The PDK used here is IHP SG13G2 with a modified .lib file: the timing, capacitance and power values were changed, while the .lef, .gds and wire RC files are unchanged. All results below are for the modified .lib, and differ from what the original PDK gives.

File: src/rtl/mem_word_access_pkg.sv
// Shared types and constants for the 16-bit word access engine over a byte-wide memory.
// Word and byte widths, FSM state encoding, default timeout and the byte lane helpers.
package mem_word_access_pkg;

    localparam int WORD_W          = 16;
    localparam int BYTE_W          = 8;
    localparam int TIMER_W         = 8;
    localparam int DEFAULT_TIMEOUT = 15;

    typedef enum logic [1:0] {
        ST_IDLE  = 2'd0,
        ST_BYTE0 = 2'd1,
        ST_BYTE1 = 2'd2,
        ST_DONE  = 2'd3
    } state_t;

    // Upper lane lives at base+1; the increment wraps naturally at 16 bits.
    function automatic logic [WORD_W-1:0] byte_addr(input logic [WORD_W-1:0] base,
                                                     input logic              upper);
        return upper ? base + WORD_W'(1) : base;
    endfunction

    function automatic logic [BYTE_W-1:0] byte_sel(input logic [WORD_W-1:0] word,
                                                   input logic              upper);
        return upper ? word[WORD_W-1:BYTE_W] : word[BYTE_W-1:0];
    endfunction

endpackage

File: src/rtl/mem_wait_timer.sv
// Wait-state down-counter: reloaded on every byte-state entry, counts MemReady-low cycles.
// expired flags that the current low cycle is the last one allowed before abort.
module mem_wait_timer
    import mem_word_access_pkg::*;
#(
    parameter int W     = TIMER_W,
    parameter int START = DEFAULT_TIMEOUT
) (
    input  logic clk,
    input  logic rst_n,
    input  logic clear,
    input  logic dec,
    output logic expired
);

    logic [W-1:0] count;

    always_ff @(posedge clk or negedge rst_n) begin
        if (!rst_n) begin
            count <= W'(START);
        end else if (clear) begin
            count <= W'(START);
        end else if (dec && (count != '0)) begin
            count <= count - W'(1);
        end
    end

    assign expired = (count <= W'(1));

endmodule

File: src/rtl/mem_word_access.sv
// Splits a 16-bit word read/write into two little-endian byte accesses on an 8-bit memory.
// Handshake with the control unit is Start/Busy/Done; Error flags a wait-state timeout abort.
//
// Handshake: start is sampled only in IDLE; busy spans the byte states and the done cycle;
// done is a single-cycle pulse with error valid alongside it. On the memory side a byte
// access completes on any cycle where mem_ready is high while the strobe is asserted.
module mem_word_access
    import mem_word_access_pkg::*;
#(
    parameter int TIMEOUT  = DEFAULT_TIMEOUT,
    parameter bit HI_FIRST = 1'b0
) (
    input  logic              clk,
    input  logic              rst_n,
    input  logic              start,
    input  logic              write,
    input  logic [WORD_W-1:0] address,
    input  logic [WORD_W-1:0] wdata,
    output logic              busy,
    output logic              done,
    output logic              error,
    output logic [WORD_W-1:0] rdata,
    output logic [WORD_W-1:0] mem_addr,
    output logic              mem_rd,
    output logic              mem_wr,
    output logic [BYTE_W-1:0] mem_wdata,
    input  logic [BYTE_W-1:0] mem_rdata,
    input  logic              mem_ready,
    output state_t            dbg_state
);

    state_t state_q;
    state_t state_d;

    logic              op_write_q;
    logic [WORD_W-1:0] op_addr_q;
    logic [WORD_W-1:0] op_wdata_q;
    logic [BYTE_W-1:0] first_byte_q;

    logic accept;
    logic in_byte;
    logic in_byte_d;
    logic timer_clear;
    logic timer_dec;
    logic timer_expired;
    logic timeout_hit;

    logic              eff_write;
    logic [WORD_W-1:0] eff_addr;
    logic [WORD_W-1:0] eff_wdata;
    logic              upper_d;

    logic              busy_d;
    logic              done_d;
    logic              error_d;
    logic              mem_rd_d;
    logic              mem_wr_d;
    logic [WORD_W-1:0] mem_addr_d;
    logic [BYTE_W-1:0] mem_wdata_d;

    assign accept      = (state_q == ST_IDLE) && start;
    assign in_byte     = (state_q == ST_BYTE0) || (state_q == ST_BYTE1);
    assign timeout_hit = in_byte && !mem_ready && timer_expired;
    assign dbg_state   = state_q;

    // State register
    always_ff @(posedge clk or negedge rst_n) begin
        if (!rst_n) begin
            state_q <= ST_IDLE;
        end else begin
            state_q <= state_d;
        end
    end

    // Next-state logic
    always_comb begin
        state_d = state_q;
        case (state_q)
            ST_IDLE: begin
                if (start) state_d = ST_BYTE0;
            end
            ST_BYTE0: begin
                if (mem_ready)          state_d = ST_BYTE1;
                else if (timer_expired) state_d = ST_DONE;
            end
            ST_BYTE1: begin
                if (mem_ready || timer_expired) state_d = ST_DONE;
            end
            ST_DONE: begin
                state_d = ST_IDLE;
            end
            default: state_d = ST_IDLE;
        endcase
    end

    // Output logic: next values of the registered outputs. On the accepting edge the
    // request fields are taken straight from the ports so BYTE0 strobes appear at once.
    always_comb begin
        eff_write   = accept ? write   : op_write_q;
        eff_addr    = accept ? address : op_addr_q;
        eff_wdata   = accept ? wdata   : op_wdata_q;
        in_byte_d   = (state_d == ST_BYTE0) || (state_d == ST_BYTE1);
        upper_d     = (state_d == ST_BYTE1) ^ HI_FIRST;

        busy_d      = (state_d != ST_IDLE);
        done_d      = (state_d == ST_DONE);
        error_d     = done_d && timeout_hit;
        mem_rd_d    = in_byte_d && !eff_write;
        mem_wr_d    = in_byte_d && eff_write;
        mem_addr_d  = mem_addr;
        mem_wdata_d = mem_wdata;
        if (in_byte_d) begin
            mem_addr_d  = byte_addr(eff_addr, upper_d);
            mem_wdata_d = byte_sel(eff_wdata, upper_d);
        end
    end

    always_ff @(posedge clk or negedge rst_n) begin
        if (!rst_n) begin
            busy      <= 1'b0;
            done      <= 1'b0;
            error     <= 1'b0;
            mem_rd    <= 1'b0;
            mem_wr    <= 1'b0;
            mem_addr  <= '0;
            mem_wdata <= '0;
        end else begin
            busy      <= busy_d;
            done      <= done_d;
            error     <= error_d;
            mem_rd    <= mem_rd_d;
            mem_wr    <= mem_wr_d;
            mem_addr  <= mem_addr_d;
            mem_wdata <= mem_wdata_d;
        end
    end

    // Request capture and read assembly
    always_ff @(posedge clk or negedge rst_n) begin
        if (!rst_n) begin
            op_write_q   <= 1'b0;
            op_addr_q    <= '0;
            op_wdata_q   <= '0;
            first_byte_q <= '0;
            rdata        <= '0;
        end else begin
            if (accept) begin
                op_write_q <= write;
                op_addr_q  <= address;
                op_wdata_q <= wdata;
            end
            if ((state_q == ST_BYTE0) && mem_ready) begin
                first_byte_q <= mem_rdata;
            end
            // rdata only moves on a read whose second byte completed; aborts leave it alone.
            if ((state_q == ST_BYTE1) && mem_ready && !op_write_q) begin
                rdata <= HI_FIRST ? {first_byte_q, mem_rdata} : {mem_rdata, first_byte_q};
            end
        end
    end

    assign timer_clear = in_byte_d && (state_d != state_q);
    assign timer_dec   = in_byte && !mem_ready;

    mem_wait_timer #(
        .W     (TIMER_W),
        .START (TIMEOUT)
    ) u_wait_timer (
        .clk     (clk),
        .rst_n   (rst_n),
        .clear   (timer_clear),
        .dec     (timer_dec),
        .expired (timer_expired)
    );

endmodule

File: config.mk
export PLATFORM = ihp-sg13g2
export DESIGN_NAME = mem_word_access
export DESIGN_NICKNAME = d
export VERILOG_FILES = /design/src/rtl/mem_word_access_pkg.sv /design/src/rtl/mem_wait_timer.sv /design/src/rtl/mem_word_access.sv
export SDC_FILE = /design/constraint.sdc
export NUM_CORES = 1
export LEC_CHECK = 0
export BUFFER_PORTS_ARGS = -buffer_cell sg13g2_buf_1
export CAP_MARGIN = 20
export CORE_MARGIN = 18
export CORE_UTILIZATION = 35
export DETAILED_ROUTE_END_ITERATION = 7
export LIB_FILES = /design/modified/sg13g2_stdcell_typ_1p20V_25C.lib
export SLEW_MARGIN = 20
export SYNTH_ARGS = -nofsm -noshare
export SYNTH_HDL_FRONTEND = slang
export SYNTH_SLANG_ARGS = --single-unit
export TNS_END_PERCENT = 1
File: constraint.sdc
create_clock -name clk -period 1.1 [get_ports clk]
set_clock_uncertainty 0.2 [all_clocks]
set_input_delay 0.11 -clock clk [delete_from_list [all_inputs] [get_ports clk]]
set_output_delay 0.11 -clock clk [all_outputs]
set_load 0.01 [all_outputs]
File: ihp-sg13g2_excerpts/config.mk
# Excerpt of ihp-sg13g2/config.mk
# The design's config.mk overrides what is set with ?=.
export DONT_USE_CELLS += \
sg13g2_lgcp_1 \
sg13g2_sighold \
sg13g2_slgcp_1 \
sg13g2_dfrbp_2
export MIN_ROUTING_LAYER    ?= Metal2
export MAX_ROUTING_LAYER    ?= Metal5
File: ihp-sg13g2_excerpts/tech.lef
# Excerpt of ihp-sg13g2/lef/sg13g2_tech.lef
LAYER Metal2
  TYPE ROUTING ;
  DIRECTION VERTICAL ;
  PITCH 0.48 ;
  WIDTH 0.20 ;
END Metal2
LAYER Metal3
  TYPE ROUTING ;
  DIRECTION HORIZONTAL ;
  PITCH 0.42 ;
  WIDTH 0.20 ;
END Metal3
LAYER Metal4
  TYPE ROUTING ;
  DIRECTION VERTICAL ;
  PITCH 0.48 ;
  WIDTH 0.20 ;
END Metal4
LAYER Metal5
  TYPE ROUTING ;
  DIRECTION HORIZONTAL ;
  PITCH 0.42 ;
  WIDTH 0.20 ;
END Metal5
# Excerpt of ihp-sg13g2/lef/sg13g2_stdcell.lef
SITE CoreSite
  CLASS CORE ;
  SIZE 0.48 BY 3.78 ;
END CoreSite
File: ihp-sg13g2_excerpts/setRC.tcl
# Excerpt of ihp-sg13g2/setRC.tcl
# Resistance in kohm and capacitance in pF, per um of wire. Final timing uses extracted values instead.
set_layer_rc -layer Metal2 -resistance 2.53519E-03 -capacitance 1.69121E-04
set_layer_rc -layer Metal3 -resistance 1.54329E-03 -capacitance 1.82832E-04
set_layer_rc -layer Metal4 -resistance 6.31424E-04 -capacitance 1.66454E-04
set_layer_rc -layer Metal5 -resistance 6.84051E-04 -capacitance 8.57431E-05
set_wire_rc -signal -resistance 2.07259E-03 -capacitance 1.73072E-04
set_wire_rc -clock -resistance 2.48603E-03 -capacitance 1.44812E-04
File: ihp-sg13g2_excerpts/modified/cells.lib
/* modified .lib: these are not the original PDK's values */
/* An excerpt, not the whole library; the values are the modified ones that the flow read. Cells:
   for some kinds of gate, the type with the most instances after synthesis (run 1). It also covers
   part of the worst setup path after layout (run 1). Delay tables are given for some arcs of that
   path, cut to the rows and columns near its slews and loads. Where several tables fit an arc's
   edges, the slowest sets its delay; tables that set no delay on this path are left out. The other
   tables are samples, cut to their first index points. Everything else is left out. */
/* /design/modified/sg13g2_stdcell_typ_1p20V_25C.lib (modified) */
library (sg13g2_stdcell_typ_1p20V_25C) {
  delay_model : table_lookup;
  capacitive_load_unit (1,pf);
  leakage_power_unit : "1pW";
  time_unit : "1ns";
  voltage_unit : "1V";
  input_threshold_pct_fall : 50;
  input_threshold_pct_rise : 50;
  nom_voltage : 1.2;
  output_threshold_pct_fall : 50;
  output_threshold_pct_rise : 50;
  slew_lower_threshold_pct_fall : 20;
  slew_lower_threshold_pct_rise : 20;
  slew_upper_threshold_pct_fall : 80;
  slew_upper_threshold_pct_rise : 80;
  power_lut_template (POWER_7x7ds1) {
    variable_1 : input_transition_time;
    variable_2 : total_output_net_capacitance;
  }
  lu_table_template (TIMING_DELAY_7x7ds1) {
    variable_1 : input_net_transition;
    variable_2 : total_output_net_capacitance;
  }
  power_lut_template (passive_POWER_7x1ds1) {
    variable_1 : input_transition_time;
  }
  cell (sg13g2_a21oi_1) {
    area : 9.072;
    cell_leakage_power : 172.86;
    pin (Y) {
      direction : "output";
      function : "!((A1*A2)+B1)";
      max_capacitance : 0.3;
      timing () {
        related_pin : "B1";
        timing_sense : negative_unate;
        timing_type : combinational;
        when : "(A1 * !A2)";
        cell_fall (TIMING_DELAY_7x7ds1) {
          index_1 ("0.0186, 0.0966");
          index_2 ("0.001, 0.0234, 0.039");
          values ( \
            "0.0158054, 0.0527907, 0.0774468", \
            "0.0312744, 0.0855713, 0.11238" \
          );
        }
      }
    }
    pin (A1) {
      direction : "input";
      capacitance : 0.00427977;
      rise_capacitance : 0.00424001;
      fall_capacitance : 0.00431953;
    }
    pin (A2) {
      direction : "input";
      capacitance : 0.00433028;
      rise_capacitance : 0.00439606;
      fall_capacitance : 0.00426449;
    }
    pin (B1) {
      direction : "input";
      capacitance : 0.00408717;
      rise_capacitance : 0.0041873;
      fall_capacitance : 0.00398706;
    }
  }
  cell (sg13g2_and2_1) {
    area : 9.072;
    cell_leakage_power : 165.132;
    pin (X) {
      direction : "output";
      function : "(A*B)";
      max_capacitance : 0.3;
      timing () {
        related_pin : "A";
        timing_sense : positive_unate;
        timing_type : combinational;
        cell_rise (TIMING_DELAY_7x7ds1) {
          index_1 ("0.0186, 0.0966, 0.174");
          index_2 ("0.001, 0.0234, 0.039");
          values ( \
            "0.0351377, 0.0715935, 0.0947561", \
            "0.0521982, 0.0891699, 0.112292", \
            "0.0633938, 0.100803, 0.124045" \
          );
        }
      }
    }
    pin (A) {
      direction : "input";
      capacitance : 0.00254256;
      rise_capacitance : 0.00254437;
      fall_capacitance : 0.00254074;
    }
    pin (B) {
      direction : "input";
      capacitance : 0.00253612;
      rise_capacitance : 0.0025895;
      fall_capacitance : 0.00248274;
    }
  }
  cell (sg13g2_buf_2) {
    area : 9.072;
    cell_leakage_power : 430.262;
    pin (X) {
      direction : "output";
      function : "A";
      max_capacitance : 0.6;
      timing () {
        related_pin : "A";
        timing_sense : positive_unate;
        timing_type : combinational;
        cell_rise (TIMING_DELAY_7x7ds1) {
          index_1 ("0.0966, 0.174");
          index_2 ("0.001, 0.0468, 0.078");
          values ( \
            "0.0504945, 0.0889504, 0.112558", \
            "0.0635758, 0.102832, 0.126475" \
          );
        }
      }
    }
    pin (A) {
      direction : "input";
      capacitance : 0.0024883;
      rise_capacitance : 0.00252985;
      fall_capacitance : 0.00244674;
    }
  }
  cell (sg13g2_dfrbpq_1) {
    area : 48.9888;
    cell_leakage_power : 622.83;
    pin (Q) {
      direction : "output";
      function : "IQ";
      max_capacitance : 0.3;
      timing () {
        related_pin : "CLK";
        timing_sense : non_unate;
        timing_type : rising_edge;
        cell_fall (TIMING_DELAY_7x7ds1) {
          index_1 ("0.0186, 0.0966");
          index_2 ("0.001, 0.0234");
          values ( \
            "0.104914, 0.1422", \
            "0.130488, 0.16786" \
          );
        }
      }
    }
    pin (CLK) {
      direction : "input";
      capacitance : 0.00271429;
      rise_capacitance : 0.00290996;
      fall_capacitance : 0.002486;
      internal_power () {
        rise_power (passive_POWER_7x1ds1) {
          index_1 ("0.0186, 0.0966, 0.174");
          values ( \
            "0.0133666, 0.0128992, 0.0129311" \
          );
        }
      }
    }
    pin (D) {
      direction : "input";
      capacitance : 0.00139123;
      rise_capacitance : 0.00138134;
      fall_capacitance : 0.00140113;
    }
    pin (RESET_B) {
      direction : "input";
      capacitance : 0.00498493;
      rise_capacitance : 0.00499466;
      fall_capacitance : 0.00497681;
    }
    ff (IQ,IQN) {
      clear : "RESET_B'";
      clocked_on : "CLK";
      next_state : "D";
    }
  }
  cell (sg13g2_inv_1) {
    area : 5.4432;
    cell_leakage_power : 152.468;
    pin (Y) {
      direction : "output";
      function : "!(A)";
      max_capacitance : 0.3;
      timing () {
        related_pin : "A";
        timing_sense : negative_unate;
        timing_type : combinational;
        cell_rise (TIMING_DELAY_7x7ds1) {
          index_1 ("0.0186, 0.0966");
          index_2 ("0.001, 0.0234, 0.039");
          values ( \
            "0.0152179, 0.0628237, 0.0948214", \
            "0.0294767, 0.0942605, 0.127533" \
          );
        }
      }
    }
    pin (A) {
      direction : "input";
      capacitance : 0.00389973;
      rise_capacitance : 0.00397011;
      fall_capacitance : 0.00382937;
    }
  }
  cell (sg13g2_mux2_1) {
    area : 18.144;
    cell_leakage_power : 623.238;
    pin (X) {
      direction : "output";
      function : "(!S*A0)+(S*A1)";
      max_capacitance : 0.3;
      timing () {
        related_pin : "A0";
        timing_sense : positive_unate;
        timing_type : combinational;
        cell_rise (TIMING_DELAY_7x7ds1) {
          index_1 ("0.0186, 0.0966, 0.174");
          index_2 ("0.001, 0.0234, 0.039");
          values ( \
            "0.0513233, 0.0972002, 0.126037", \
            "0.0743939, 0.120487, 0.149386", \
            "0.0900933, 0.136767, 0.165759" \
          );
        }
      }
      internal_power () {
        related_pin : "S";
        rise_power (POWER_7x7ds1) {
          index_1 ("0.0186, 0.0966, 0.174");
          index_2 ("0.001, 0.0234, 0.039");
          values ( \
            "0.00889523, 0.00926822, 0.00929517", \
            "0.00880572, 0.0091598, 0.00921703", \
            "0.00877515, 0.00905984, 0.0091202" \
          );
        }
      }
    }
    pin (A0) {
      direction : "input";
      capacitance : 0.00350349;
      rise_capacitance : 0.00355699;
      fall_capacitance : 0.00344998;
    }
    pin (A1) {
      direction : "input";
      capacitance : 0.00363461;
      rise_capacitance : 0.00368789;
      fall_capacitance : 0.00358132;
    }
    pin (S) {
      direction : "input";
      capacitance : 0.00636339;
      rise_capacitance : 0.0064217;
      fall_capacitance : 0.00630508;
    }
  }
  cell (sg13g2_nand2b_2) {
    area : 14.5152;
    pin (Y) {
      direction : "output";
      function : "!(!A_N*B)";
      max_capacitance : 0.6;
      timing () {
        related_pin : "A_N";
        timing_sense : positive_unate;
        timing_type : combinational;
        cell_fall (TIMING_DELAY_7x7ds1) {
          index_1 ("0.0186, 0.0966");
          index_2 ("0.001, 0.0468, 0.078");
          values ( \
            "0.0471596, 0.10541, 0.142785", \
            "0.0685367, 0.126913, 0.164336" \
          );
        }
      }
    }
    pin (A_N) {
      direction : "input";
      capacitance : 0.00255163;
      rise_capacitance : 0.00258922;
      fall_capacitance : 0.00251404;
    }
    pin (B) {
      direction : "input";
      capacitance : 0.00651417;
      rise_capacitance : 0.00662172;
      fall_capacitance : 0.00640661;
    }
  }
  cell (sg13g2_nand3_1) {
    area : 9.072;
    cell_leakage_power : 151.702;
    pin (Y) {
      direction : "output";
      function : "!(A*B*C)";
      max_capacitance : 0.3;
    }
    pin (A) {
      direction : "input";
      capacitance : 0.00334053;
      rise_capacitance : 0.00338226;
      fall_capacitance : 0.00329881;
    }
    pin (B) {
      direction : "input";
      capacitance : 0.00349101;
      rise_capacitance : 0.0036133;
      fall_capacitance : 0.00336872;
    }
    pin (C) {
      direction : "input";
      capacitance : 0.00345584;
      rise_capacitance : 0.00359629;
      fall_capacitance : 0.00331538;
    }
  }
  cell (sg13g2_nor2_1) {
    area : 7.2576;
    cell_leakage_power : 164.189;
    pin (Y) {
      direction : "output";
      function : "!(A+B)";
      max_capacitance : 0.3;
      internal_power () {
        related_pin : "B";
        rise_power (POWER_7x7ds1) {
          index_1 ("0.0186, 0.0966, 0.174");
          index_2 ("0.001, 0.0234");
          values ( \
            "0.00206115, 0.00244667", \
            "0.00198418, 0.00221294", \
            "0.00212636, 0.00219253" \
          );
        }
      }
    }
    pin (A) {
      direction : "input";
      capacitance : 0.00346638;
      rise_capacitance : 0.00343389;
      fall_capacitance : 0.00349887;
    }
    pin (B) {
      direction : "input";
      capacitance : 0.00332773;
      rise_capacitance : 0.00341176;
      fall_capacitance : 0.00324369;
    }
  }
  cell (sg13g2_nor4_2) {
    area : 21.7728;
    pin (Y) {
      direction : "output";
      function : "!(A+B+C+D)";
      max_capacitance : 0.6;
      timing () {
        related_pin : "A";
        timing_sense : negative_unate;
        timing_type : combinational;
        cell_rise (TIMING_DELAY_7x7ds1) {
          index_1 ("0.0186, 0.0966");
          index_2 ("0.001, 0.0468");
          values ( \
            "0.106756, 0.370669", \
            "0.131194, 0.395635" \
          );
        }
      }
    }
    pin (A) {
      direction : "input";
      capacitance : 0.00656512;
      rise_capacitance : 0.00648928;
      fall_capacitance : 0.00664096;
    }
    pin (B) {
      direction : "input";
      capacitance : 0.00651756;
      rise_capacitance : 0.00649778;
      fall_capacitance : 0.00653733;
    }
    pin (C) {
      direction : "input";
      capacitance : 0.00646615;
      rise_capacitance : 0.00649817;
      fall_capacitance : 0.00643413;
    }
    pin (D) {
      direction : "input";
      capacitance : 0.00630873;
      rise_capacitance : 0.0065193;
      fall_capacitance : 0.00609816;
    }
  }
  cell (sg13g2_o21ai_1) {
    area : 9.072;
    cell_leakage_power : 250.747;
    pin (Y) {
      direction : "output";
      function : "!((A1+A2)*B1)";
      max_capacitance : 0.3;
      timing () {
        related_pin : "A1";
        timing_sense : negative_unate;
        timing_type : combinational;
        cell_fall (TIMING_DELAY_7x7ds1) {
          index_1 ("0.0186, 0.0966");
          index_2 ("0.001, 0.0234, 0.039");
          values ( \
            "0.0342936, 0.104624, 0.152511", \
            "0.054177, 0.130651, 0.178884" \
          );
        }
      }
    }
    pin (A1) {
      direction : "input";
      capacitance : 0.00357384;
      rise_capacitance : 0.00367203;
      fall_capacitance : 0.00347566;
    }
    pin (A2) {
      direction : "input";
      capacitance : 0.00354104;
      rise_capacitance : 0.00373919;
      fall_capacitance : 0.00334288;
    }
    pin (B1) {
      direction : "input";
      capacitance : 0.00340221;
      rise_capacitance : 0.0034976;
      fall_capacitance : 0.00330682;
    }
  }
  cell (sg13g2_or2_1) {
    area : 9.072;
    cell_leakage_power : 278.046;
    pin (X) {
      direction : "output";
      function : "(A+B)";
      max_capacitance : 0.3;
    }
    pin (A) {
      direction : "input";
      capacitance : 0.00291312;
      rise_capacitance : 0.00290197;
      fall_capacitance : 0.00292426;
    }
    pin (B) {
      direction : "input";
      capacitance : 0.0027106;
      rise_capacitance : 0.00277177;
      fall_capacitance : 0.00264942;
    }
  }
  cell (sg13g2_or2_2) {
    area : 10.8864;
    pin (X) {
      direction : "output";
      function : "(A+B)";
      max_capacitance : 0.6;
      timing () {
        related_pin : "B";
        timing_sense : positive_unate;
        timing_type : combinational;
        cell_fall (TIMING_DELAY_7x7ds1) {
          index_1 ("0.0186, 0.0966");
          index_2 ("0.001, 0.0468");
          values ( \
            "0.0616826, 0.104103", \
            "0.0802219, 0.122774" \
          );
        }
      }
    }
    pin (A) {
      direction : "input";
      capacitance : 0.00289819;
      rise_capacitance : 0.00288436;
      fall_capacitance : 0.00291203;
    }
    pin (B) {
      direction : "input";
      capacitance : 0.00269468;
      rise_capacitance : 0.00275652;
      fall_capacitance : 0.00263284;
    }
  }
  cell (sg13g2_xnor2_1) {
    area : 14.5152;
    cell_leakage_power : 296.046;
    pin (Y) {
      direction : "output";
      function : "!(A^B)";
      max_capacitance : 0.3;
      timing () {
        related_pin : "A";
        timing_sense : non_unate;
        timing_type : combinational;
        cell_rise (TIMING_DELAY_7x7ds1) {
          index_1 ("0.0186, 0.0966, 0.174");
          index_2 ("0.001, 0.0234");
          values ( \
            "0.0429729, 0.147268", \
            "0.0647309, 0.172681", \
            "0.0782473, 0.19463" \
          );
        }
      }
    }
    pin (A) {
      direction : "input";
      capacitance : 0.00652128;
      rise_capacitance : 0.00655978;
      fall_capacitance : 0.00648278;
    }
    pin (B) {
      direction : "input";
      capacitance : 0.00590244;
      rise_capacitance : 0.00592715;
      fall_capacitance : 0.00587773;
    }
  }
}
(results with the modified .lib)
======== Use of the excerpt's cells after synthesis (run 1) ========
cells by type
  cell type         count  total area (um^2)
  dfrbpq_1          96     4702.9
  mux2_1            57     1034.2
  nor2_1            50     362.9
  a21oi_1           25     226.8
  inv_1             12     65.3
  nand3_1           11     99.8
  buf_2             10     90.7
  o21ai_1           10     90.7
  xnor2_1           8      116.1
  and2_1            7      63.5
  or2_1             4      36.3
  nor4_2            2      43.5
  nand2b_2          2      29.0
  or2_2             2      21.8
  other types (19)  72     771.0
  total             368    7754.6

======== Cell delays on the worst setup path of the routed design (run 1) ========
Loads are pin plus wire capacitance. Wire resistance can move a delay away from a plain table lookup.
launch
  kind .................................... register to register
  clock arrival at the launching flip-flop .. 0.1399 ns
arcs
  cell type  arc     transitions  input wire delay (ns)  slew at the input (ns)  load capacitance (pF)  cell delay (ns)
  dfrbpq_1   CLK->Q  rise->fall   0.0000                 0.0129                  0.0104                 0.1186
  nand2b_2   A_N->Y  fall->fall   0.0000                 0.0275                  0.0359                 0.0936
  nor4_2     A->Y    fall->rise   0.0007                 0.0662                  0.0095                 0.1706
  buf_2      A->X    rise->rise   0.0001                 0.1326                  0.0082                 0.0627
  o21ai_1    A1->Y   rise->fall   0.0000                 0.0178                  0.0083                 0.0571
  or2_2      B->X    fall->fall   0.0001                 0.0483                  0.0167                 0.0832
  buf_4      A->X    fall->fall   0.0003                 0.0280                  0.0195                 0.0430
  buf_1      A->X    fall->fall   0.0004                 0.0158                  0.0296                 0.0649
  nor2_1     B->Y    fall->rise   0.0003                 0.0526                  0.0045                 0.0641
  a21oi_1    B1->Y   rise->fall   0.0000                 0.0572                  0.0034                 0.0283
end of the path
  arrival time ............................ 0.9279 ns
  data required time ...................... 0.9632 ns
  slack ................................... 0.0353 ns

(results with the modified .lib)
==> results by group, run 1 <==
Setup path
  • R2r setup slk: 0.04 ns
  • Critical path type: reg2reg
  • RR Endpoint: mem_addr[5]
  • Reg2reg start: u_wait_timer.count[4]
  • Critical Path Start: u_wait_timer.count[4]
  • Number of stages on the worst setup path: 9
  • CP Cell Sequence: nand2b_2, nor4_2, buf_2, o21ai_1, or2_2, buf_4, buf_1, nor2_1, a21oi_1
  • Worst path slowest cell: nor4_2
  • CP arrival: 0.93 ns
  • R2r worst-path depth: 9
  • Max incr delay on CP: 0.17 ns
  • Crit path max fanout: 6
  • Type of destination of the critical path: flop
  • CP bufs+invs: 3
  • CP required: 0.96 ns
  • Setup crit start kind: flop
  • Top delay family on crit path: simple AND/OR/NAND/NOR gates
  • CP Capture Point: mem_addr[5]

Clock tree
  • Clock buffer depth: 2
  • Clk Latency, worst-skew pair: 0.14 ns
  • H-Tree Depth: 4
  • CTS tree: done
  • Root buf cell: buf_8
  • Reg clk slew, reported paths: 0.01 ns
  • Total CTS buffers: 17
  • # clock sinks: 96

Die
  • Core Area: 0.02187 mm2
  • Die ar.: 0.03417 mm2
  • Starting density of the core: 35.47%
  • Die W: 184.9 um
  • # IOs: 92
  • Well Taps: 0
  • Die height: 184.9 um
  • Rows: 39

STA
  • Final setup fails: 0
  • Max-Slew Margin vs Limit: 92.35%
  • Period utilisation layout: 96.79%
  • Hold Fails Final Rpt: 0
  • Worst Max-Slew Pin Slew: 0.1918 ns
  • Final Hold Slack: 0.001481 ns
  • Final Critical Period: 1.065 ns
  • Max-fanout violation count: 1
  • RSZ-0062 raised after global routing: true
  • Fin. max-slew vios: 0
  • Fin worst setup slack: 0.03530 ns
  • Fmax: 939.2 MHz

Yosys
  • Post-Syn Area per Cell: 21.07 um2
  • Compound-Gate Fraction of Synth Area: 5.731%
  • Mux cell area share after synthesis: 13.34%
  • Cells after Synth: 368
  • Area share of xor/xnor cells in the synthesized design: 2.808%
  • Syn. warnings: 1
  • Syn Nets: 413
  • Post-synthesis simple-gate area fraction: 14.90%
  • #FFs+latches synth: 96
  • Synthesized cell area: 0.007755 mm2
  • Synth Flop Type: dfrbpq_1
  • Largest family of logic cells by synthesized area: simple AND/OR/NAND/NOR gates
  • Yosys cell types: 33
  • Part of the Yosys area used for sequential elements: 60.65%

Worst hold path
  • Hold Crit Class: reg2reg
  • Hold Path Cell Cnt: 2

Power
  • Cell-internal power: 13850 uW
  • Peak VDD IR: 14.21 mV
  • Logic pwr share: 25.3%
  • Clock network power share: 23.0%
  • Sequential share of power: 51.6%
  • Net switching fraction of the power: 20.84%
  • Net Sw Power: 3647 uW
  • Power Total: 17500 uW
  • Pwr dens: 1669 mW/mm2
  • Lkg Pwr: 1.023 uW

Drt
  • Vias/cell: 5.871
  • Metal3 WL: 7567 um
  • WL/cell: 27.13 um
  • Drt pass-1 iters: 4
  • Final ANT Viol Nets: 0
  • DR WL Metal4: 208 um
  • # DRC: 0
  • 1st-iter DRT viols: 187
  • Total wire length: 15930 um
  • Via count: 3446
  • Metal2 WL: 8149 um

Placement
  • Placed inst area: 0.008874 mm2
  • RD Place Congestion: 0.5255
  • Pre-CTS setup slack: -0.01850 ns
  • Detail Placement HPWL: 11760 um
  • Cells after DPL: 516
  • I/O Buffers: 91

Layout
  • Layout fillers: 1224
  • Non-Filler Instances: 587
  • Area grow syn2layout: 35.21%
  • Share of cells above drive strength 1: 9.710%
  • # nets final: 634
  • Most frequent cells in the layout: buf_1, dfrbpq_1, mux2_1, nor2_1, dlygate4sd3_1
  • Inserted Diodes: 0
  • Commonest non-fill, non-tap cell in the layout: buf_1
  • Final Cell Area: 0.01049 mm2

Run status
  • Outcome: finished, violations left
  • Failing checks: fanout limit

Global route
  • Initial antenna violation count: 0
  • GRT Residual Overflow: 0
  • Largest net degree at the start of global routing: 17
  • First-pass GRT wire length: 24860 um
  • Vias in the first global route: 3702
  • Gr usage total: 6.416%

Run
  • Maxcap violations: 0
-- worst min-delay path, delay by kind of cell (launching register included) --
kind / cells / cell delay [ns]
flops: 1 / 0.11
buf+inv: 1 / 0.03
compound gates: 1 / 0.03
-- power groups by stage --
stage	combinational, uW	sequential, uW	clock (uW)
after detailed placement	4070	9030	0
after floorplan	2370	9080	0
after CTS	4260	9030	4060
final	4430	9030	4030
after global placement	4000	9000	0
after global routing	4880	9150	4210
-- synthesized netlist by cell type (all sizes together), types with 8 or more instances --
cell type	n	share of area (%)
nor2	51	4.8
mux2	57	13
nand2	11	1.1
nand3	11	1.3
a21oi	25	2.9
dfrbpq	96	61
o21ai	10	1.2
nor3	17	2.1
buf	15	1.7
xnor2	8	1.5
inv	12	0.84
-- worst min path at each step --
stage	start	to	slack [ns]
floorplan	rst_n	busy	-0.02
global placement	mem_addr[6]	mem_addr[6]	-0.02
CTS	mem_addr[9]	mem_addr[9]	0.005
detailed placement	mem_addr[6]	mem_addr[6]	-0.01
global route	first_byte_q[4]	rdata[4]	0.01
finish	mem_addr[9]	mem_addr[9]	0.001
-- metal layers --
layer   vias to the layer above  GRT usage, %  share of wire (%)
Metal1                     1796             -                  -
Metal2                     1596         15.00                 51
Metal3                       54         11.06                 48
Metal4                        0             0                1.3
Metal5                        -             0                  0
-- repair_timing --
| action | CTS | global route |
|---|---|---|
| endpoints found under the hold margin | 65 | 0 |
| setup buffers | 0 | 11 |
| pin swaps | 0 | 10 |
| endpoints found under the setup margin | 2 | 24 |
| hold buffers | 44 | 0 |
| resized for setup | 1 | 15 |
-- state kept, by name, indices dropped and copies added, names as in the netlist, 2 cells and up --
name	count
u_wait_timer.count	8
dbg_state	2
first_byte_q	8
rdata	16
op_wdata_q	16
mem_wdata	8
op_addr_q	16
mem_addr	16
-- through the flow --
| stage | util, % | setup TNS [ns] |
|---|---|---|
| floorplan | - | 0 |
| global placement | 40.59 | -0.004513 |
| detailed placement | 40.59 | -0.02903 |
| CTS | 47.32 | 0 |
| global route | 47.95 | -0.08894 |
| finish | 47.95 | 0 |
-- cell type report --
type	instances	area, um2	share of cell area, %
timing repair buffer	217	2083	19.87
multi-input combinational	245	2883	27.50
inverter	12	65.32	0.6229
sequential	96	4705	44.87
clock buffer	17	749.3	7.147
-- logic make-up after synthesis --
| family | after synthesis |
|---|---|
| and+or+nand+nor | 128 |
| AOI/OAI and AO/OA | 45 |
| buffers and inverters | 27 |
| muxes | 57 |
| xor gates and xnor gates | 15 |
| DFF | 96 |
Power figures use the tool's default switching activity.
==> run 2, diff against run 1 <==
--- a/config.mk
+++ b/config.mk
@@ -14,5 +14,6 @@
 export SLEW_MARGIN = 20
 export SYNTH_ARGS = -nofsm -noshare
 export SYNTH_HDL_FRONTEND = slang
+export SYNTH_HIERARCHICAL = 1
 export SYNTH_SLANG_ARGS = --single-unit
 export TNS_END_PERCENT = 1
==> constraint.sdc (replaced) <==
create_clock -name clk -period 1.1 [get_ports clk]
set_clock_uncertainty 0.2 [all_clocks]
set_input_delay 0.22 -clock clk [delete_from_list [all_inputs] [get_ports clk]]
set_output_delay 0.22 -clock clk [all_outputs]
set_load 0.01 [all_outputs]
(results with the modified .lib)
==> run 2 against run 1 <==
Compared with the run above:
- the run ends with fanout limit, setup timing unresolved
- first-iteration DRC count shrank 11%
- worst setup slack lost 0.097 ns
- area after synthesis decreased by 0.77%
==> results by group, run 2 <==
STA
  • Fin worst setup slack: -0.06204 ns (was 0.03530 ns)
  • Final setup fails: 22 (was 0)
  • RSZ-0062 raised after global routing: true (unchanged)
  • Hold Fails Final Rpt: 0 (unchanged)
  • Final Critical Period: 1.162 ns (was 1.065 ns)
  • Final Hold Slack: 0.005431 ns (was 0.001481 ns)
  • Fmax: 860.6 MHz (was 939.2 MHz)
  • Max-Slew Margin vs Limit: 91.40% (was 92.35%)
  • Max-fanout violation count: 1 (unchanged)
  • Period utilisation layout: 105.6% (was 96.79%)
  • Worst Max-Slew Pin Slew: 0.2156 ns (was 0.1918 ns)
  • Fin. max-slew vios: 0 (unchanged)

Clock tree
  • Clk Latency, worst-skew pair: 0.14 ns (about the same)
  • Total CTS buffers: 17 (unchanged)
  • # clock sinks: 96 (unchanged)
  • Reg clk slew, reported paths: 0.01 ns (about the same)
  • Clock buffer depth: 2 (unchanged)
  • CTS tree: done (unchanged)
  • Root buf cell: buf_8 (unchanged)
  • H-Tree Depth: 4 (unchanged)

Yosys
  • Synth top area share: 61.12% (was 60.65%)
  • #FFs+latches synth: 96 (unchanged)
  • Part of the Yosys area used for sequential elements: 61.12% (was 60.65%)
  • Synthesized cell area: 0.007695 mm2 (was 0.007755 mm2)
  • Syn Nets: 384 (was 413)
  • Synth area leader: dfrbpq_1 (unchanged)
  • Cells after Synth: 339 (was 368)
  • Mux cell area share after synthesis: 17.45% (was 13.34%)
  • Syn. warnings: 4 (was 1)
  • Area share of xor/xnor cells in the synthesized design: 0.9432% (was 2.808%)
  • Top post-synthesis cells by count: dfrbpq_1, mux2_1, o21ai_1 (was dfrbpq_1, mux2_1, nor2_1)
  • Post-synthesis simple-gate area fraction: 11.77% (was 14.90%)
  • Yosys cell types: 31 (was 33)
  • Most common cell in the netlist: dfrbpq_1 (unchanged)
  • Synth Flop Type: dfrbpq_1 (unchanged)
  • Synth area leaders: dfrbpq_1, mux2_1, o21ai_1 (was dfrbpq_1, mux2_1, nor2_1)
  • Largest family of logic cells by synthesized area: multiplexers (was simple AND/OR/NAND/NOR gates)
  • Compound-Gate Fraction of Synth Area: 6.553% (was 5.731%)
  • Post-Syn Area per Cell: 22.70 um2 (was 21.07 um2)

Global route
  • Initial antenna violation count: 0 (unchanged)
  • Top Usage Layer GRT: Metal2 (unchanged)
  • Gr usage total: 6.468% (was 6.416%)
  • Global Route Metal4 Usage: 0% (unchanged)
  • Largest net degree at the start of global routing: 17 (unchanged)
  • GRT Residual Overflow: 0 (unchanged)
  • Metal2 Resource Use GR: 16.57% (was 15.00%)
  • Metal3 Use GR: 10.03% (was 11.06%)
  • First-pass GRT wire length: 24750 um (was 24860 um)
  • Vias in the first global route: 3665 (was 3702)

Drt
  • Final ANT Viol Nets: 0 (unchanged)
  • Vias/cell: 5.773 (was 5.871)
  • Via count: 3383 (was 3446)
  • WL/cell: 27.31 um (was 27.13 um)
  • # DRC: 0 (unchanged)
  • 1st-iter DRT viols: 167 (was 187)
  • Drt pass-1 iters: 4 (unchanged)
  • Total wire length: 16010 um (was 15930 um)

Setup path
  • RR Endpoint: mem_addr[15] (was mem_addr[5])
  • R2r worst-path depth: 10 (was 9)
  • Critical path type: reg2reg (unchanged)
  • Crit path max fanout: 4 (was 6)
  • Setup crit start kind: flop (unchanged)
  • CP required: 0.94 ns (was 0.96 ns)
  • CP arrival: 1.01 ns (was 0.93 ns)
  • R2r setup slk: -0.06 ns (was 0.04 ns)
  • Reg2reg start: u_wait_timer/count[7] (was u_wait_timer.count[4])
  • Type of destination of the critical path: flop (unchanged)

Die
  • Starting density of the core: 36.24% (was 35.47%)
  • Die height: 184.3 um (was 184.9 um)
  • Die W: 184.3 um (was 184.9 um)
  • Core Area: 0.02124 mm2 (was 0.02187 mm2)
  • Well Taps: 0 (unchanged)
  • Die ar.: 0.03396 mm2 (was 0.03417 mm2)
  • # IOs: 92 (unchanged)
  • Rows: 38 (was 39)

Placement
  • Detail Placement HPWL: 11990 um (was 11760 um)
  • RD Place Congestion: 0.4957 (was 0.5255)
  • Pre-CTS setup slack: -0.1545 ns (was -0.01850 ns)
  • Placed inst area: 0.009001 mm2 (was 0.008874 mm2)
  • I/O Buffers: 91 (unchanged)
  • Cells after DPL: 504 (was 516)

Worst hold path
  • Hold Crit Class: reg2reg (unchanged)
  • Hold Path Cell Cnt: 1 (was 2)
  • Hold wc startpoint: rdata[1] (was mem_addr[9])
  • WHS Endpoint: rdata[1] (was mem_addr[9])

Layout
  • Non-Filler Instances: 586 (was 587)
  • # nets final: 618 (was 634)
  • Share of cells above drive strength 1: 12.80% (was 9.710%)
  • Final Cell Area: 0.01059 mm2 (was 0.01049 mm2)
  • Commonest non-fill, non-tap cell in the layout: buf_1 (unchanged)
  • Most frequent cells in the layout: buf_1, dfrbpq_1, mux2_1, dlygate4sd3_1, o21ai_1 (was buf_1, dfrbpq_1, mux2_1, nor2_1, dlygate4sd3_1)
  • Inserted Diodes: 0 (unchanged)
  • Area grow syn2layout: 37.61% (was 35.21%)

Run status
  • Outcome: finished, violations left (unchanged)
  • Failing checks: fanout limit, setup timing (was fanout limit)

Power
  • Peak VDD IR: 18.75 mV (was 14.21 mV)
  • Pwr dens: 1718 mW/mm2 (was 1669 mW/mm2)
  • Lkg Pwr: 0.9807 uW (was 1.023 uW)

Run
  • Maxcap violations: 0 (unchanged)
run 2: changes by cell type after synthesis, sizes merged, moves of 7 or more:
| cell | previous run | this run |
|---|---|---|
| o21ai | 10 | 19 |
| mux2 | 57 | 74 |
| nand2 | 11 | 18 |
| nor2 | 51 | 16 |
| a21oi | 25 | 18 |
run 2: cell type report:
type,count,area (um2)
timing repair buffer,231,2107
fill,1156,10650
clock buffer,32,858.2
inverter,6,32.66
sequential,96,4710
multi-input combinational,221,2881
run 2: worst max path at each step:
stage | from | cells past startpoint | to
2_1_floorplan | start | 5 | mem_addr[15]
3_3_place_gp | start | 7 | mem_addr[15]
3_5_place_dp | mem_ready | 6 | mem_addr[15]
4_1_cts | dbg_state[1] | 8 | mem_addr[15]
5_1_grt | u_wait_timer/count[7] | 11 | mem_addr[13]
6_report | u_wait_timer/count[7] | 10 | mem_addr[15]
run 2: critical path, cell delays in order (launching register included):
cell,delay [ns]
dfrbpq_2,0.12
nor4_2,0.17
buf_1,0.06
and2_2,0.06
buf_8,0.04
nand2b_2,0.03
a21o_1,0.09
buf_2,0.04
nand2_2,0.03
a221oi_1,0.07
nor4_2,0.14
run 2: power by group:
group	internal, uW	switching [uW]
logic	2760	2190
clock network	3240	1040
registers	8470	486
total	14500	3720
run 2: stage by stage:
step                util [%]  power [uW]   TNS, ns
global placement       42.39       13380   -0.7353
finish                 49.86       18190   -0.4742
floorplan                  -       11650    -1.534
CTS                    49.15       18060  -0.01516
global route           49.86       18950    -2.452
detailed placement     42.39       13500    -1.138
run 2: repair_timing:
item / in CTS / in global routing
setup buffers: 17 / 12
endpoints found under the setup margin: 16 / 33
hold buffers: 26 / 0
gates resized for setup: 9 / 18
pin swaps: 10 / 12
endpoints found under the hold margin: 31 / 0
run 2: logic make-up after synthesis:
logic type,count (synthesis)
AOI/OAI and AO/OA,50
xor gates and xnor gates,5
buffers and inverters,22
DFF,96
muxes,74
and+or+nand+nor,92
run 2: per-layer routing:
metal | wire length, um | vias to the layer above
Metal5 | 0 | -
Metal4 | 167 | 0
Metal3 | 6850 | 52
Metal2 | 8988 | 1544
Metal1 | - | 1787
==> run 3, diff against run 2 <==
--- a/config.mk
+++ b/config.mk
@@ -8,7 +8,7 @@
 export BUFFER_PORTS_ARGS = -buffer_cell sg13g2_buf_1
 export CAP_MARGIN = 20
 export CORE_MARGIN = 18
-export CORE_UTILIZATION = 35
+export CORE_UTILIZATION = 23
 export DETAILED_ROUTE_END_ITERATION = 7
 export LIB_FILES = /design/modified/sg13g2_stdcell_typ_1p20V_25C.lib
 export SLEW_MARGIN = 20
==> constraint.sdc (replaced) <==
create_clock -name clk -period 1.5 [get_ports clk]
set_clock_uncertainty 0.2 [all_clocks]
set_input_delay 0.3 -clock clk [delete_from_list [all_inputs] [get_ports clk]]
set_output_delay 0.3 -clock clk [all_outputs]
set_load 0.01 [all_outputs]
(results with the modified .lib)
==> run 3 against run 2 <==
Compared with the run above:
- the flow finishes with violations (fanout limit)
- routed wire length down 1.1%
- via count fell by 11%
- final cell count fell by 18%
- sequential share of layout area increased by 5.3 points
- critical endpoint is now mem_addr[4]
- critical path type unchanged
- critical path depth unchanged
- sequential power decreased by 26%
- fmax is 13% lower
- worst setup slack gained 0.22 ns
- global-route usage is 1.9 points lower
- combinational power down 37%
==> results by group, run 3 (synthesis gave the netlist of run 2 again) <==
STA
  • Max-fanout violation count: 1 (unchanged)
  • Period utilisation layout: 89.35% (was 105.6%)
  • Fin. max-slew vios: 0 (unchanged)
  • Hold Fails Final Rpt: 0 (unchanged)
  • Final Critical Period: 1.340 ns (was 1.162 ns)
  • Final setup fails: 0 (was 22)
  • RSZ-0062 raised after global routing: false (was true)
  • Fmax: 746.1 MHz (was 860.6 MHz)
  • Final Hold Slack: 0.005983 ns (was 0.005431 ns)
  • Max-Slew Margin vs Limit: 88.85% (was 91.40%)
  • Worst Max-Slew Pin Slew: 0.2796 ns (was 0.2156 ns)
  • Setup TNS: 0 ns (was -0.4742 ns)

Layout
  • # nets final: 529 (was 618)
  • Final Cell Area: 0.009449 mm2 (was 0.01059 mm2)
  • Share of cells above drive strength 1: 7.261% (was 12.80%)
  • Commonest non-fill, non-tap cell in the layout: buf_1 (unchanged)
  • Area grow syn2layout: 22.80% (was 37.61%)
  • Most frequent cells in the layout: buf_1, dfrbpq_1, mux2_1, o21ai_1 (was buf_1, dfrbpq_1, mux2_1, dlygate4sd3_1, o21ai_1)
  • Inserted Diodes: 0 (unchanged)

Power
  • Clock network power share: 23.2% (was 23.5%)
  • Net Sw Power: 2585 uW (was 3720 uW)
  • Pwr dens: 1343 mW/mm2 (was 1718 mW/mm2)
  • Net switching fraction of the power: 20.36% (was 20.45%)
  • Logic pwr share: 24.7% (was 27.2%)
  • Power Total: 12690 uW (was 18190 uW)
  • Sequential share of power: 52.1% (was 49.2%)
  • Peak VDD IR: 9.848 mV (was 18.75 mV)
  • Cell-internal power: 10110 uW (was 14470 uW)
  • Lkg Pwr: 1.860 uW (was 0.9807 uW)

Die
  • # IOs: 92 (unchanged)
  • Die W: 218.9 um (was 184.3 um)
  • Starting density of the core: 23.25% (was 36.24%)
  • Die ar.: 0.04792 mm2 (was 0.03396 mm2)
  • Rows: 48 (was 38)
  • Core Area: 0.03309 mm2 (was 0.02124 mm2)
  • Die height: 218.9 um (was 184.3 um)
  • Well Taps: 0 (unchanged)

Setup path
  • Crit path max fanout: 8 (was 4)
  • Setup crit start kind: flop (unchanged)
  • Most used cell, CP: buf_1 (was nor4_2)
  • CP required: 1.36 ns (was 0.94 ns)
  • Worst path slowest cell: dfrbpq_1 (was nor4_2)
  • Type of destination of the critical path: flop (unchanged)
  • CP Cell Sequence: nor4_2, buf_1, and2_1, nor2_2, a22oi_1, buf_1, buf_1, nor2_1, mux2_1, mux2_1 (was nor4_2, buf_1, and2_2, buf_8, nand2b_2, a21o_1, buf_2, nand2_2, a221oi_1, nor4_2)
  • CP arrival: 1.20 ns (was 1.01 ns)
  • Critical path type: reg2reg (unchanged)
  • Max incr delay on CP: 0.15 ns (was 0.17 ns)

Clock tree
  • Total CTS buffers: 17 (unchanged)
  • Reg clk slew, reported paths: 0.01 ns (about the same)
  • Clock buffer depth: 2 (unchanged)
  • Post-CTS sizing: 0 (was 9)
  • CTS tree: done (unchanged)
  • # clock sinks: 96 (unchanged)
  • Root buf cell: buf_8 (unchanged)
  • Clk Latency, worst-skew pair: 0.15 ns (was 0.14 ns)
  • H-Tree Depth: 4 (unchanged)

Global route
  • Largest net degree at the start of global routing: 17 (unchanged)
  • GRT Residual Overflow: 0 (unchanged)
  • Gr usage total: 4.598% (was 6.468%)
  • Initial antenna violation count: 0 (unchanged)
  • First-pass GRT wire length: 24060 um (was 24750 um)
  • Vias in the first global route: 3251 (was 3665)

Placement
  • Detail Placement HPWL: 12640 um (was 11990 um)
  • Placed inst area: 0.008618 mm2 (was 0.009001 mm2)
  • I/O Buffers: 91 (unchanged)
  • RD Place Congestion: 0.4775 (was 0.4957)

Run
  • Maxcap violations: 0 (unchanged)

Drt
  • DR WL Metal4: 228 um (was 167 um)
  • Metal3 WL: 7098 um (was 6850 um)
  • Metal2 WL: 8505 um (was 8988 um)
  • Total wire length: 15830 um (was 16010 um)
  • Via count: 3013 (was 3383)
  • Final ANT Viol Nets: 0 (unchanged)
  • # DRC: 0 (unchanged)
  • 1st-iter DRT viols: 107 (was 167)
  • WL/cell: 32.85 um (was 27.31 um)
  • Drt pass-1 iters: 4 (unchanged)
  • Vias/cell: 6.251 (was 5.773)

Worst hold path
  • Hold Crit Class: reg2reg (unchanged)

Run status
  • Failing checks: fanout limit (was fanout limit, setup timing)
  • Outcome: finished, violations left (unchanged)
[run 3: per-stage QoR]
stage,util (%),worst slack [ns],std cells
2_1_floorplan,-,0.09277,339
3_3_place_gp,26.04,0.1815,460
3_5_place_dp,26.04,0.1512,460
4_1_cts,28.55,0.1472,482
5_1_grt,28.55,0.02677,482
6_report,28.55,0.1597,482
[run 3: layout make-up]
cell class                 instances  area, um2
sequential                        96       4703
multi-input combinational        221       2825
clock buffer                      17      749.3
inverter                           6      32.66
fill                            2172      23650
timing repair buffer             142       1139
[run 3: worst max-delay path: cells and delay by family (launching register included)]
kind	cells	cell delay, ns
flip-flops	1	0.15
multiplexers	2	0.16
AND/OR/NAND/NOR	4	0.37
AO/OA/AOI/OAI	1	0.11
buffers and inverters	3	0.27
[run 3: power by group through the flow]
| stage | clock network (uW) | registers [uW] | logic (uW) |
|---|---|---|---|
| 2_1_floorplan | 0 | 6660 | 1880 |
| 3_3_place_gp | 0 | 6620 | 3030 |
| 3_5_place_dp | 0 | 6660 | 3080 |
| 4_1_cts | 2980 | 6640 | 3200 |
| 5_1_grt | 3070 | 6730 | 3450 |
| 6_report | 2940 | 6620 | 3130 |
[run 3: path summary, 6_finish.rpt]
check                                       from      endpoint  slack (ns)  depth (start not counted)
setup / recovery           u_wait_timer/count[4]   mem_addr[4]        0.16                         10
hold / removal                         rdata[14]     rdata[14]       0.006                          1
setup reg to reg           u_wait_timer/count[4]   mem_addr[4]        0.16                         10
hold reg to reg                        rdata[14]     rdata[14]       0.006                          1
max in group asynchronous                  rst_n  op_addr_q[1]        0.64                          4
min in group asynchronous                  rst_n  op_addr_q[6]        0.22                          2
[run 3: repair_timing]
action                                  CTS  global route
hold endpoints to repair                  5             0
hold buffers                              5             0
endpoints found under the setup margin    0             1
setup buffers                             0             0
[run 3: routing by layer]
layer	part of all wire, %	vias to the layer above	global-route usage [%]
Metal1	-	1587	-
Metal2	54	1389	11.40
Metal3	45	37	7.417
Metal5	0	-	0
Metal4	1.4	0	0
